[src/rtl/pack_leb128.sv]
// pack_leb128 -- streaming LEB128 encoder.
//
// Takes one typed 64-bit value and emits its LEB128 encoding as bytes, one
// per cycle, under valid/ready backpressure.
//
// Parameters
//   SIGNED     1: signed varintN, 0: unsigned varuintN
// Ports
//   clk        clock, all state on rising edge
//   reset      asynchronous active-low reset
//   in_valid   in_value/in_type offered
//   in_ready   encoder idle and out of reset, can take a value
//   in_value   value; only [31:0] used for i32
//   in_type    2'b00 i32, 2'b01 i64, 2'b1x illegal (float)
//   out_valid  out_byte holds an encoded byte
//   out_ready  sink accepts out_byte this cycle
//   out_byte   encoded byte, bit7 = continuation
//   out_last   final byte of the current value
//   out_len    byte count of the current value, valid with out_last
//   error      one-cycle pulse after an illegal in_type was accepted
module pack_leb128 #(
    parameter bit SIGNED = 1'b1
) (
    input  logic        clk,
    input  logic        reset,
    input  logic        in_valid,
    output logic        in_ready,
    input  logic [63:0] in_value,
    input  logic [1:0]  in_type,
    output logic        out_valid,
    input  logic        out_ready,
    output logic [7:0]  out_byte,
    output logic        out_last,
    output logic [3:0]  out_len,
    output logic        error
);

    typedef enum logic {S_IDLE, S_EMIT} state_t;

    state_t      state, state_nxt;
    logic [63:0] work;
    logic [63:0] rest;
    logic [63:0] load;
    logic [6:0]  low7;
    logic        last;
    logic [3:0]  cnt;
    logic        live_q;   // low while in reset, high from the first clock after
    logic        err_q;
    logic        accept;
    logic        legal;
    logic        fire;
    logic        fill;

    assign legal  = ~in_type[1];
    assign accept = in_valid && in_ready;
    assign fire   = out_valid && out_ready;

    // Shift-in bit for the 7-bit step: sign for signed, zero for unsigned.
    assign fill = SIGNED ? work[63] : 1'b0;
    assign low7 = work[6:0];
    assign rest = {{7{fill}}, work[63:7]};

    // A signed encoding may stop once the remaining bits are pure sign
    // extension of bit 6 of the byte just emitted.
    always_comb begin
        if (SIGNED)
            last = ((rest == '0) && !low7[6]) || ((rest == '1) && low7[6]);
        else
            last = (rest == '0);
    end

    // i32 is widened so the same 64-bit shift path handles both types.
    always_comb begin
        if (in_type[0])
            load = in_value;
        else
            load = {{32{SIGNED ? in_value[31] : 1'b0}}, in_value[31:0]};
    end

    always_comb begin
        state_nxt = state;
        case (state)
            S_IDLE: if (accept && legal) state_nxt = S_EMIT;
            S_EMIT: if (fire && last)    state_nxt = S_IDLE;
            default:                     state_nxt = S_IDLE;
        endcase
    end

    always_ff @(posedge clk or negedge reset) begin
        if (!reset) begin
            state  <= S_IDLE;
            work   <= '0;
            cnt    <= '0;
            live_q <= 1'b0;
            err_q  <= 1'b0;
        end else begin
            state  <= state_nxt;
            live_q <= 1'b1;
            err_q  <= accept && !legal;
            if (accept && legal) begin
                work <= load;
                cnt  <= '0;
            end else if (fire) begin
                work <= rest;
                if (cnt != 4'hF) cnt <= cnt + 4'd1;
            end
        end
    end

    // Outputs derive from held state only, so they stay stable while the
    // sink stalls and drop to zero as soon as reset forces IDLE.
    assign in_ready  = live_q && (state == S_IDLE);
    assign out_valid = (state == S_EMIT);
    assign out_byte  = out_valid ? {~last, low7} : 8'h00;
    assign out_last  = out_valid && last;
    assign out_len   = out_last ? (cnt + 4'd1) : 4'd0;
    assign error     = err_q;

endmodule
[config.mk]
export PLATFORM = asap7
export DESIGN_NAME = pack_leb128
export DESIGN_NICKNAME = d
export VERILOG_FILES = /design/src/rtl/pack_leb128.sv
export SDC_FILE = /design/constraint.sdc
export NUM_CORES = 1
export LEC_CHECK = 0
export ABC_AREA = 1
export BUFFER_PORTS_ARGS = -buffer_cell BUFx2_ASAP7_75t_R
export CAP_MARGIN = 20
export CORE_MARGIN = 1
export CORE_UTILIZATION = 55
export CORNER = BC
export DETAILED_ROUTE_END_ITERATION = 10
export GPL_TIMING_DRIVEN = 0
export PLACE_DENSITY = 0.84
export SLEW_MARGIN = 10
export SYNTH_ARGS = -nofsm -noshare
export SYNTH_HDL_FRONTEND = slang
export SYNTH_SLANG_ARGS = --single-unit
[constraint.sdc]
# times in ps, capacitances in fF
create_clock -name clk -period 230 [get_ports clk]
set_input_delay 0 -clock clk [delete_from_list [all_inputs] [get_ports clk]]
set_output_delay 0 -clock clk [all_outputs]
set_load 10 [all_outputs]
# Yosys cells after proc, flatten, opt, wreduce, memory -nomap -nowiden
# Cells that the tools add are included.
[word_totals] output_inout_bits=16 latchBits=0 input_bits=70 reg_bits=71 memories=0 ramBits=0 romBits=0
[op_classes] n_mul=0 n_div=0 shift=0 order_cmp=0 addsub=1 reduce_logical=15 eq_ne=2 bitwise=3 n_mux=11
[op_table] op="$mux W64" count=2
[op_table] op="$eq A64 B64 Y1 const B" count=1
[op_table] op="$logic_not A64 Y1" count=1
[op_table] op="$mux W63" count=1
[op_table] op="$mux W4" count=4
[op_table] op="$logic_and A1 B1 Y1" count=9
[op_table] op="$mux W8" count=1
[op_table] op="$add A4 B1 Y4 const B" count=1
[op_table] op="$ne A4 B4 Y1 const B" count=1
[op_table] op="$reduce_bool A2 Y1" count=2
[op_table] op="$not A1 Y1" count=3
[op_table] op="$mux W1" count=2
[op_table] op="$pmux W1 S2" count=1
[op_table] op="$reduce_and A2 Y1" count=1
[op_table] op="$logic_not A1 Y1" count=1
[op_table] op="$logic_or A1 B1 Y1" count=1

# Logic depth before layout (Yosys ltp)
# Gate-level depths: netlist of run 1.
[logic_depth] word_depth=6 ltp_mapped=9

# Worst setup path after synthesis of run 1
# OpenSTA, ideal clock, no wires.
[synth_timing] path_kind="register -> register" from="register state (netlist: out_valid)" to="register work[32]" path_stages_with_launch=9 setup_ps=14.6 arrival_time_ps=187.5 required_ps=215.4 n_path_buf=1 path_slack_ps=27.9 path_cell_list="DFFASRHQNx1 INVx4 NOR2x2 NAND3x2 AND2x4 INVx3 BUFx6f OAI22x1 AO21x2"
[synth_via] elab_chain_cells=5
[synth_rtl] item="start, declared" line="40" source="state_t state, state_nxt;"
[synth_rtl] item="start signal, assigned" line="97" source="state <= state_nxt;"
[synth_rtl] item="$not A1 Y1 (*)"
[synth_rtl] item="$logic_and A1 B1 Y1 (*)" line="112" source="assign in_ready = live_q && (state == S_IDLE);"
[synth_rtl] item="net in_ready" line="27" source="output logic in_ready,"
[synth_rtl] item="$logic_and A1 B1 Y1 (*)" line="55" source="assign accept = in_valid && in_ready;"
[synth_rtl] item="$logic_and A1 B1 Y1 (*)" line="100" source="if (accept && legal) begin"
[synth_rtl] item="$mux W64 or $reduce_bool A2 Y1 (tied branches)"
[synth_rtl] item="end signal, assigned" line="101" source="work <= load;"
[synth_rtl] item="end signal, assigned" line="104" source="work <= rest;"
[synth_rtl] item="end, declared" line="41" source="logic [63:0] work;"
# The timed path passes the listed nets; every way through them passes the cells marked *. The select of a mux whose other input is x is not followed.
# A chain may end at the register's enable or synchronous reset.

# Worst setup path after layout of run 1
[layout_timing] from="register work[14]" to="output port out_len[1]"
[layout_via] elab_chain_cells=5
[layout_rtl] item="$eq A64 B64 Y1 or $logic_not A64 Y1 (tied branches)" line="67" source="last = ((rest == '0) && !low7[6]) || ((rest == '1) && low7[6]);"
[layout_rtl] item="$logic_and A1 B1 Y1" line="67"
[layout_rtl] item="$logic_or A1 B1 Y1 (*)" line="67"
[layout_rtl] item="$logic_and A1 B1 Y1 (*)" line="115" source="assign out_last = out_valid && last;"
[layout_rtl] item="$mux W4 (*)" line="116" source="assign out_len = out_last ? (cnt + 4'd1) : 4'd0;"
[layout_rtl] item="end, declared" line="34" source="output logic [3:0] out_len,"
# Mark *: on every way between the ends. The rest lies on a longest branch, timed or not.

==> flow_summary.json, run 1 <==
{
  "status": "complete, but fails checks",
  "violations": "negative setup slack",
  "dieWidth_um": 13.0,
  "clock_latency_ps": 47,
  "relSlewSlack_pct": 82.4,
  "drt_pre_antenna_iters": 4,
  "tightest_slew_ps": 56.4,
  "leakage_nw": 51.7,
  "setup_viol": 5,
  "setup_ws_ps": -9.12,
  "io_pins": 86,
  "final_util_pct": 82.9,
  "die_y_um": 13.0,
  "numCtsBuffers": 9,
  "p_per_area_mw_per_mm2": 26400,
  "num_vias": 6295,
  "ant_nets": 0,
  "path_buf_inv": 1,
  "peakVddDrop_mv": 18.5,
  "rsz0062_at_grt": "yes",
  "r2r_end": "work[22]",
  "hold_depth": 4,
  "dpl.cell_count": 731,
  "crit_path_start_kind": "flop",
  "h-tree-depth": 3,
  "p_total_mw": 2.57,
  "holdPathEnd": "work[47]",
  "design_area_um2": 97.7,
  "finalWirelength_mm": 1.83,
  "fmax_mhz": 4180,
  "cp.arrival_ps": 239,
  "grt_max_degree": 72,
  "drt-m2-wl_um": 511,
  "num_rows": 40,
  "grt_pass1_vias": 5792,
  "core-area_um2": 118,
  "min_path_type": "in2reg",
  "initial_utilization_pct": 56.0,
  "diodes": 0,
  "post-route-period-util_pct": 104,
  "ys_types": 28,
  "routedWlPerCell_um": 1.87,
  "setup.reg_to_reg.worst_slack_ps": 9,
  "worstSetupEndpointType": "output pin",
  "final.setup_skew_ps": 2.85,
  "hold_ws_ps": 1.38,
  "layout_min_cycle_time_ps": 239,
  "dpl_cell_area_um2": 77.6,
  "crit-reg2reg-launch": "out_valid",
  "crit_top_cell": "NOR2x1",
  "final_cells": 979,
  "reg2reg_depth": 9,
  "cp.required_ps": 230,
  "syn_area_um2": 66.0,
  "synth_seq_area_share_pct": 40.8,
  "area_growth_pct": 48.0,
  "maxCapViolations": 0,
  "synth-seq-cells": 71,
  "crit_path_top_delay_cell": "DFFASRHQNx1",
  "dp_hpwl_mm": 1.11,
  "nNetsFinal": 965,
  "first_iter_violations": 129,
  "drc": 0,
  "critPathMaxStageDelay_ps": 56,
  "track_usage_pct": 12.9,
  "routed.top_layer": "M5",
  "die_area_um2": 168,
  "crit_chain": "NOR2x1 -> NAND2x1 -> NOR2x1 -> AND2x2 -> NAND2x1 -> NOR2x1 -> OAI21x1 -> NOR2x1 -> BUFx6f",
  "ctsLongestPathBuffers": 2,
  "cts_tree": "done",
  "crit_fanout": 5,
  "wl_m4_um": 272,
  "gr-total-overflow": 0,
  "grt_pass1_wl_mm": 2.73,
  "routed_via_density": 6.43,
  "finalMaxSlewViolations": 0,
  "cts_root_buf": "BUFx4",
  "cts.clk_slew.worst_paths_ps": 17,
  "syn_area_per_cell_um2": 0.133,
  "cts.sinks": 71,
  "port_buffers": 85,
  "critPathTopFamily": "simple AND/OR/NAND/NOR gates",
  "hp-start": "in_type[0]",
  "final_hold_viol_count": 0,
  "dr_wl_m3_um": 964,
  "postSynthCellCount": 495,
  "gp_congestion": 0.588,
  "crit_type": "reg2out",
  "drive_gt1_share_pct": 44.3,
  "yosysWarningCount": 1
}
report_power, final:
group | internal, mW | switching [mW]
combinational | 0.679 | 0.666
clock | 0.144 | 0.168
sequential | 0.648 | 0.269
total | 1.47 | 1.10
layout make-up:
class                           instances  area [um2]
Clock inverter                          3       0.219
Tap cell                               80        2.33
Tie cell                               72        3.15
Multi-Input combinational cell        336        34.1
Fill cell                             421        20.1
Timing Repair Buffer                  318        24.7
Buffer                                 27        2.20
Sequential cell                        71        26.9
Clock buffer                           12        1.34
Inverter                               60        2.73
Yosys cell counts:
master / count / area (um2)
INVx3: 2 / 0.146
AO21x2: 1 / 0.102
TIEHIx1: 1 / 0.0437
NOR3x1: 1 / 0.160
NAND3x1: 2 / 0.321
AND2x4: 1 / 0.146
AND3x1: 1 / 0.0875
AOI22x1: 1 / 0.146
NAND3x2: 1 / 0.292
OAI22x1: 24 / 3.50
XOR2x2: 2 / 0.321
OA21x2: 23 / 2.35
NOR2x1: 128 / 11.2
BUFx6f: 2 / 0.292
DFFASRHQNx1: 71 / 26.9
OA211x2: 1 / 0.117
BUFx2: 19 / 1.39
OAI21x1: 3 / 0.350
NAND2x1: 61 / 5.34
NAND2x2: 1 / 0.146
AND2x2: 4 / 0.350
NOR2x2: 1 / 0.146
AO21x1: 44 / 3.85
INVx4: 1 / 0.0875
AO221x1: 35 / 5.10
OR4x1: 1 / 0.102
INVx1: 57 / 2.49
BUFx3: 6 / 0.525
worst reg2reg max path: cells and delay by family (launching register included):
family	cells	stage delay, ps
AO/OA/AOI/OAI	1	11
buffers and inverters	5	97
flip-flops	1	52
AND/OR/NAND/NOR	3	48
metal layers:
layer / up-vias / track usage (%)
M7: - / 0
M6: 0 / 0
M5: 0 / 4.97
M4: 89 / 3.42
M3: 583 / 28.1
M2: 3262 / 26.6
M1: 2361 / -
worst max path at each step:
stage,from,endpoint,slack [ps],depth (start not counted)
final,work[14],out_len[1],-9,9
after global routing,work[59],out_len[2],-18,9
after global placement,work[46],out_len[2],37,10
after detailed placement,work[46],out_len[3],36,10
after floorplan,out_valid,work[32],28,8
after CTS,work[9],out_len[3],-8,9
what timing repair did:
action | 4_1_cts | 5_1_grt
setup buffers | 26 | 13
pin swaps | 2 | 6
endpoints found under the hold margin | 66 | 57
gates resized for setup | 16 | 2
endpoints found under the setup margin | 6 | 6
hold buffers | 155 | 37
per-stage QoR:
stage               TNS (ps)  setup slack (ps)
floorplan                  0              27.9
global placement           0              37.4
detailed placement         0              35.9
CTS                    -39.6             -8.44
global route           -93.6             -18.3
finish                 -42.5             -9.12
registers in the layout (all words and copies together), names as in the netlist:
name,flops
out_valid,1
live_q,1
cnt,4
work,64
error,1
layout by cell type (no fill, tap or decap), drive strengths merged:
| cell | instances |
|---|---|
| OA211 | 1 |
| DFFASRHQN | 71 |
| OA21 | 23 |
| OAI21 | 3 |
| NOR2 | 129 |
| OAI22 | 24 |
| OR4 | 1 |
| AO21 | 45 |
| AOI22 | 1 |
| NAND2 | 62 |
| BUF | 357 |
| XOR2 | 2 |
| INV | 63 |
| AND3 | 1 |
| AO221 | 35 |
| NOR3 | 1 |
| NAND3 | 3 |
| TIEHI | 72 |
| AND2 | 5 |
cells by family (layout without fill, tap and decap cells):
kind of cell	after synthesis	in the layout	share of synthesized area, %
compound gates	132	132	23.5
xor+xnor	2	2	0.486
buf+inv	87	420	7.47
flops	71	71	40.8
other cells	1	72	0.0663
simple gates	202	202	27.7
No activity file was read; power rests on OpenSTA's default activity.
==> run 2, diff against run 1 <==
--- a/config.mk
+++ b/config.mk
@@ -8,6 +8,7 @@
 export ABC_AREA = 1
 export BUFFER_PORTS_ARGS = -buffer_cell BUFx2_ASAP7_75t_R
 export CAP_MARGIN = 20
+export CORE_ASPECT_RATIO = 0.5
 export CORE_MARGIN = 1
 export CORE_UTILIZATION = 55
 export CORNER = BC
==> run 2 against run 1 <==
Die area grew 1.6%. Highest routed layer unchanged. Final area grew 1.6%. Flip-flop and latch count is the same. Setup slack lost 13 ps. The run ends with negative hold slack, negative setup slack unresolved. Register-to-register slack lost 4 ps.
==> flow_summary.json, run 2 (synthesized netlist as in run 1, its figures left out) <==
{
  "cts.sinks": 71,
  "worstSetupEndpointType": "output pin",
  "crit_path_top_delay_cell": "DFFASRHQNx1",
  "top_register": "work",
  "first_iter_violations": 170,
  "io_pins": 86,
  "relSlewSlack_pct": 64.0,
  "drt_pre_antenna_iters": 4,
  "routedWlPerCell_um": 2.23,
  "p_per_area_mw_per_mm2": 28100,
  "core-area_um2": 117,
  "num_vias": 6756,
  "numCtsBuffers": 9,
  "drc": 0,
  "area_growth_pct": 50.3,
  "h-tree-depth": 3,
  "initial_utilization_pct": 56.5,
  "cp.arrival_ps": 252,
  "cts.clk_slew.worst_paths_ps": 18,
  "cp.required_ps": 230,
  "crit_fanout": 5,
  "detailedPlace.worstSlack_ps": 32.3,
  "design_area_um2": 99.2,
  "largest_reg_flops": 64,
  "gr-total-overflow": 0,
  "final.setup_skew_ps": 3.13,
  "critPathMaxStageDelay_ps": 57,
  "wl_m4_um": 371,
  "diodes": 0,
  "grt_pass1_wl_mm": 2.91,
  "dpl_cell_area_um2": 76.9,
  "grt_pass1_vias": 5946,
  "drive_gt1_share_pct": 45.7,
  "maxCapViolations": 0,
  "leakage_nw": 55.1,
  "dr_wl_m3_mm": 1.10,
  "min_path_type": "in2async",
  "dieWidth_um": 17.5,
  "fmax_mhz": 3970,
  "track_usage_pct": 13.5,
  "port_buffers": 85,
  "die_y_um": 9.75,
  "finalMaxSlewViolations": 0,
  "critPathTopFamily": "simple AND/OR/NAND/NOR gates",
  "setup_viol": 6,
  "drt-m2-wl_um": 605,
  "cts_tree": "done",
  "gp_congestion": 0.573,
  "grt_max_degree": 72,
  "peakVddDrop_mv": 13.4,
  "status": "complete, but fails checks",
  "tightest_slew_ps": 115,
  "clock_latency_ps": 48,
  "crit_type": "reg2out",
  "crit_path_start_kind": "flop",
  "num_rows": 28,
  "ant_nets": 0,
  "setup_ws_ps": -21.9,
  "routed_via_density": 6.91,
  "ctsLongestPathBuffers": 2,
  "finalWirelength_mm": 2.18,
  "final_hold_viol_count": 1,
  "hold_ws_ps": -2.09,
  "crit_top_cell": "NOR2x1",
  "nNetsFinal": 988,
  "mostFrequentLayoutCells": "BUFx2, NOR2x1, TIEHIx1, BUFx3, DFFASRHQNx1",
  "cts_root_buf": "BUFx4",
  "die_area_um2": 170,
  "rsz0062_at_grt": "yes",
  "violations": "negative hold slack, negative setup slack",
  "dp_hpwl_mm": 1.08,
  "path_buf_inv": 2,
  "layout_min_cycle_time_ps": 252,
  "post-route-period-util_pct": 110,
  "layout_commonest_cell": "BUFx2",
  "reg.largest.list": "work: 64 flops, cnt: 4 flops",
  "crit_chain": "NAND2x1 -> NOR2x1 -> NAND3x1 -> INVx1 -> NAND2x1 -> NOR2x1 -> OAI21x1 -> NOR2x1 -> BUFx6f"
}
run 2: changes by cell type in the layout (fill, tap and decap cells not counted):
cell	before	now
BUFx8	2	0
BUFx16f	2	1
BUFx2	291	289
BUFx12	0	4
INVx3	5	3
BUFx3	45	71
run 2: metrics by stage:
step	util (%)	total power, mW	cells	TNS (ps)
finish	85.0	2.79	978	-111
global route	85.0	2.84	978	-140
CTS	81.3	2.59	926	-27.8
detailed placement	65.9	1.90	707	0
global placement	65.9	1.88	707	0
floorplan	-	1.73	566	0
run 2: layer usage:
layer | share of wire [%] | track usage (%)
M7 | 0 | 0
M6 | 0 | 0
M5 | 4.5 | 3.18
M4 | 17 | 4.26
M3 | 51 | 29.0
M2 | 28 | 28.8
run 2: what timing repair did:
action / 4_1_cts / 5_1_grt
resized for setup: 16 / 2
setup buffers: 48 / 17
setup endpoints to repair: 6 / 6
endpoints found under the hold margin: 66 / 50
pin swaps: 19 / 21
hold buffers: 156 / 34
run 2: final timing paths:
kind / from / endpoint / slack [ps] / depth (start not counted)
min in group clk: in_value[41] / work[41] / 0.1 / 5
max reg2reg: out_valid / work[20] / 4 / 9
max: work[17] / out_len[0] / -22 / 9
min: reset / work[31] / -2 / 5
max in group asynchronous: reset / work[37] / 180 / 5
min reg2reg: cnt[2] / cnt[2] / 43 / 1
run 2: final cells by class:
| type | instances | area [um2] |
|---|---|---|
| tie cells | 72 | 3.15 |
| inverters | 60 | 2.73 |
| multi-input cells | 336 | 34.1 |
| plain buffers | 27 | 2.20 |
| clock buffers | 14 | 1.92 |
| fillers | 414 | 17.5 |
| repair buffers | 341 | 26.5 |
| clock inverters | 1 | 0.0729 |
| well taps | 56 | 1.63 |
| flip-flops and latches | 71 | 26.9 |
run 2: worst reg2reg max path: stages, from the launching register on:
cell,delay [ps]
DFFASRHQNx1,54
INVx4,16
NOR2x2,15
NAND3x2,23
BUFx6f,23
BUFx3,27
NOR2x1,14
BUFx2,17
OAI22x1,9
BUFx2,17
run 2: report_power, final:
| group | switching (mW) | internal (mW) |
|---|---|---|
| combinational | 0.747 | 0.755 |
| clock | 0.171 | 0.218 |
| sequential | 0.248 | 0.649 |
==> run 3, diff against run 2 <==
--- a/config.mk
+++ b/config.mk
@@ -8,12 +8,13 @@
 export ABC_AREA = 1
 export BUFFER_PORTS_ARGS = -buffer_cell BUFx2_ASAP7_75t_R
 export CAP_MARGIN = 20
-export CORE_ASPECT_RATIO = 0.5
+export CORE_ASPECT_RATIO = 1.5
 export CORE_MARGIN = 1
 export CORE_UTILIZATION = 55
 export CORNER = BC
 export DETAILED_ROUTE_END_ITERATION = 10
 export GPL_TIMING_DRIVEN = 0
+export HOLD_SLACK_MARGIN = 10.0
 export PLACE_DENSITY = 0.84
 export SLEW_MARGIN = 10
 export SYNTH_ARGS = -nofsm -noshare
==> run 3 against run 2 <==
The run ends with negative setup slack unresolved. Sequential share of layout area is 1.3 points lower. Core utilization rose by 3.4 points. Register-to-register slack about the same. Setup slack improved by 1.3 ps. Critical path type unchanged. Critical endpoint unchanged. Largest power group unchanged. Highest routed layer is now M7.
==> flow_summary.json, run 3 (synthesized netlist as in run 1, its figures left out) <==
{
  "status": "complete, but fails checks",
  "violations": "negative setup slack",
  "seqPwrFrac_pct": 32.1,
  "layout_commonest_cell": "BUFx2",
  "tightest_slew_ps": 70.4,
  "gr-total-overflow": 0,
  "first_iter_violations": 227,
  "finalMaxSlewViolations": 0,
  "relSlewSlack_pct": 78.0,
  "mostFrequentLayoutCells": "BUFx2, NOR2x1, BUFx3, TIEHIx1, DFFASRHQNx1",
  "nNetsFinal": 1040,
  "num_rows": 49,
  "min_path_type": "in2reg",
  "numCtsBuffers": 9,
  "reg.largest.list": "work: 64 flops, cnt: 4 flops",
  "crit_fanout": 5,
  "p_int_mw": 1.61,
  "drt_pre_antenna_iters": 6,
  "cp.required_ps": 230,
  "dieWidth_um": 10.9,
  "io_pins": 86,
  "h-tree-depth": 3,
  "setup_viol": 6,
  "die_area_um2": 169,
  "peakVddDrop_mv": 8.82,
  "track_usage_pct": 13.8,
  "drive_gt1_share_pct": 48.6,
  "design_area_um2": 104,
  "die_y_um": 15.4,
  "area_growth_pct": 57.9,
  "fin_setup_tns_ps": -101,
  "final_hold_viol_count": 0,
  "ant_nets": 0,
  "ctsLongestPathBuffers": 2,
  "grt_pass1_vias": 6093,
  "dpl.cell_count": 749,
  "dp_hpwl_mm": 1.18,
  "worstSetupEndpointType": "output pin",
  "cp.arrival_ps": 251,
  "routedWlPerCell_um": 2.27,
  "cts_root_buf": "BUFx4",
  "largest_reg_flops": 64,
  "dpl_cell_area_um2": 78.2,
  "num_vias": 7107,
  "power.share.switching_pct": 43.1,
  "cts.sinks": 71,
  "post-route-period-util_pct": 109,
  "detailedPlace.worstSlack_ps": 32.5,
  "finalWirelength_mm": 2.43,
  "p_clk_share_pct": 12.3,
  "setup_ws_ps": -20.6,
  "crit_path_start_kind": "flop",
  "power_frac_comb_pct": 55.6,
  "crit_type": "reg2out",
  "leakage_nw": 57.7,
  "rsz0062_at_grt": "yes",
  "power_switching_mw": 1.22,
  "routed_via_density": 6.63,
  "core-area_um2": 118,
  "fmax_mhz": 3990,
  "initial_utilization_pct": 56.0,
  "diodes": 0,
  "layout_min_cycle_time_ps": 251,
  "grt_max_degree": 72,
  "p_per_area_mw_per_mm2": 27100,
  "port_buffers": 85,
  "clock_latency_ps": 49,
  "cts_tree": "done",
  "drc": 0,
  "final_cells": 1072,
  "grt_pass1_wl_mm": 2.98,
  "cts.clk_slew.worst_paths_ps": 19,
  "top_register": "work",
  "final.setup_skew_ps": 3.76,
  "gp_congestion": 0.581,
  "final_util_pct": 88.4,
  "maxCapViolations": 0
}
-- run 3: area by class of cell --
type | count | area (um2)
clock inverter | 2 | 0.160
tap | 98 | 2.86
buffer | 27 | 2.20
timing repair buffer | 393 | 30.5
tie | 72 | 3.15
inverter | 60 | 2.73
clock buffer | 13 | 1.57
fill | 355 | 13.7
sequential | 71 | 26.9
multi-input combinational | 336 | 34.1
-- run 3: path summary, 6_finish.rpt --
check | cells after the start | to | from | slack (ps)
max | 9 | out_len[0] | work[19] | -21
min in group asynchronous | 6 | cnt[0] | reset | 16
min | 7 | work[9] | in_value[9] | 11
max reg2reg | 9 | work[23] | out_valid | 3
max in group asynchronous | 8 | work[54] | reset | 136
min reg2reg | 1 | cnt[2] | cnt[2] | 41
-- run 3: routing by layer --
metal	GRT usage [%]	share of wire [%]	wire length (um)
M5	5.19	5.7	139
M4	3.63	13	309
M6	0	0.041	1
M2	25.2	24	593
M7	0	0.33	8
M3	32.5	57	1380
-- run 3: timing repair --
| item | CTS | global route |
|---|---|---|
| pin swaps | 21 | 27 |
| setup buffers | 36 | 31 |
| hold buffers | 163 | 76 |
| resized for setup | 18 | 0 |
| endpoints found under the hold margin | 102 | 67 |
| endpoints found under the setup margin | 6 | 6 |
-- run 3: power by group through the flow --
stage / Combinational, mW / Sequential (mW) / Clock [mW]
global placement: 0.946 / 0.941 / 0
CTS: 1.29 / 0.901 / 0.336
global route: 1.60 / 0.911 / 0.356
floorplan: 0.826 / 0.909 / 0
finish: 1.57 / 0.906 / 0.348
detailed placement: 0.966 / 0.947 / 0
-- run 3: worst max-delay path, cell delays in order (launching register included) --
cell and delay [ps]:
DFFASRHQNx1 56, NAND2x1 19, NOR2x1 13, NAND3x1 16
INVx1 12, NAND2x1 13, NOR2x1 10, OAI21x1 25
NOR2x1 16, BUFx6f 19
-- run 3: per-stage QoR --
stage          hold slack (ps)  total power [mW]
6_report                  10.7              2.83
5_1_grt                   9.71              2.87
2_1_floorplan            -16.9              1.73
3_5_place_dp              13.7              1.91
4_1_cts                  -22.4              2.53
3_3_place_gp              13.5              1.89
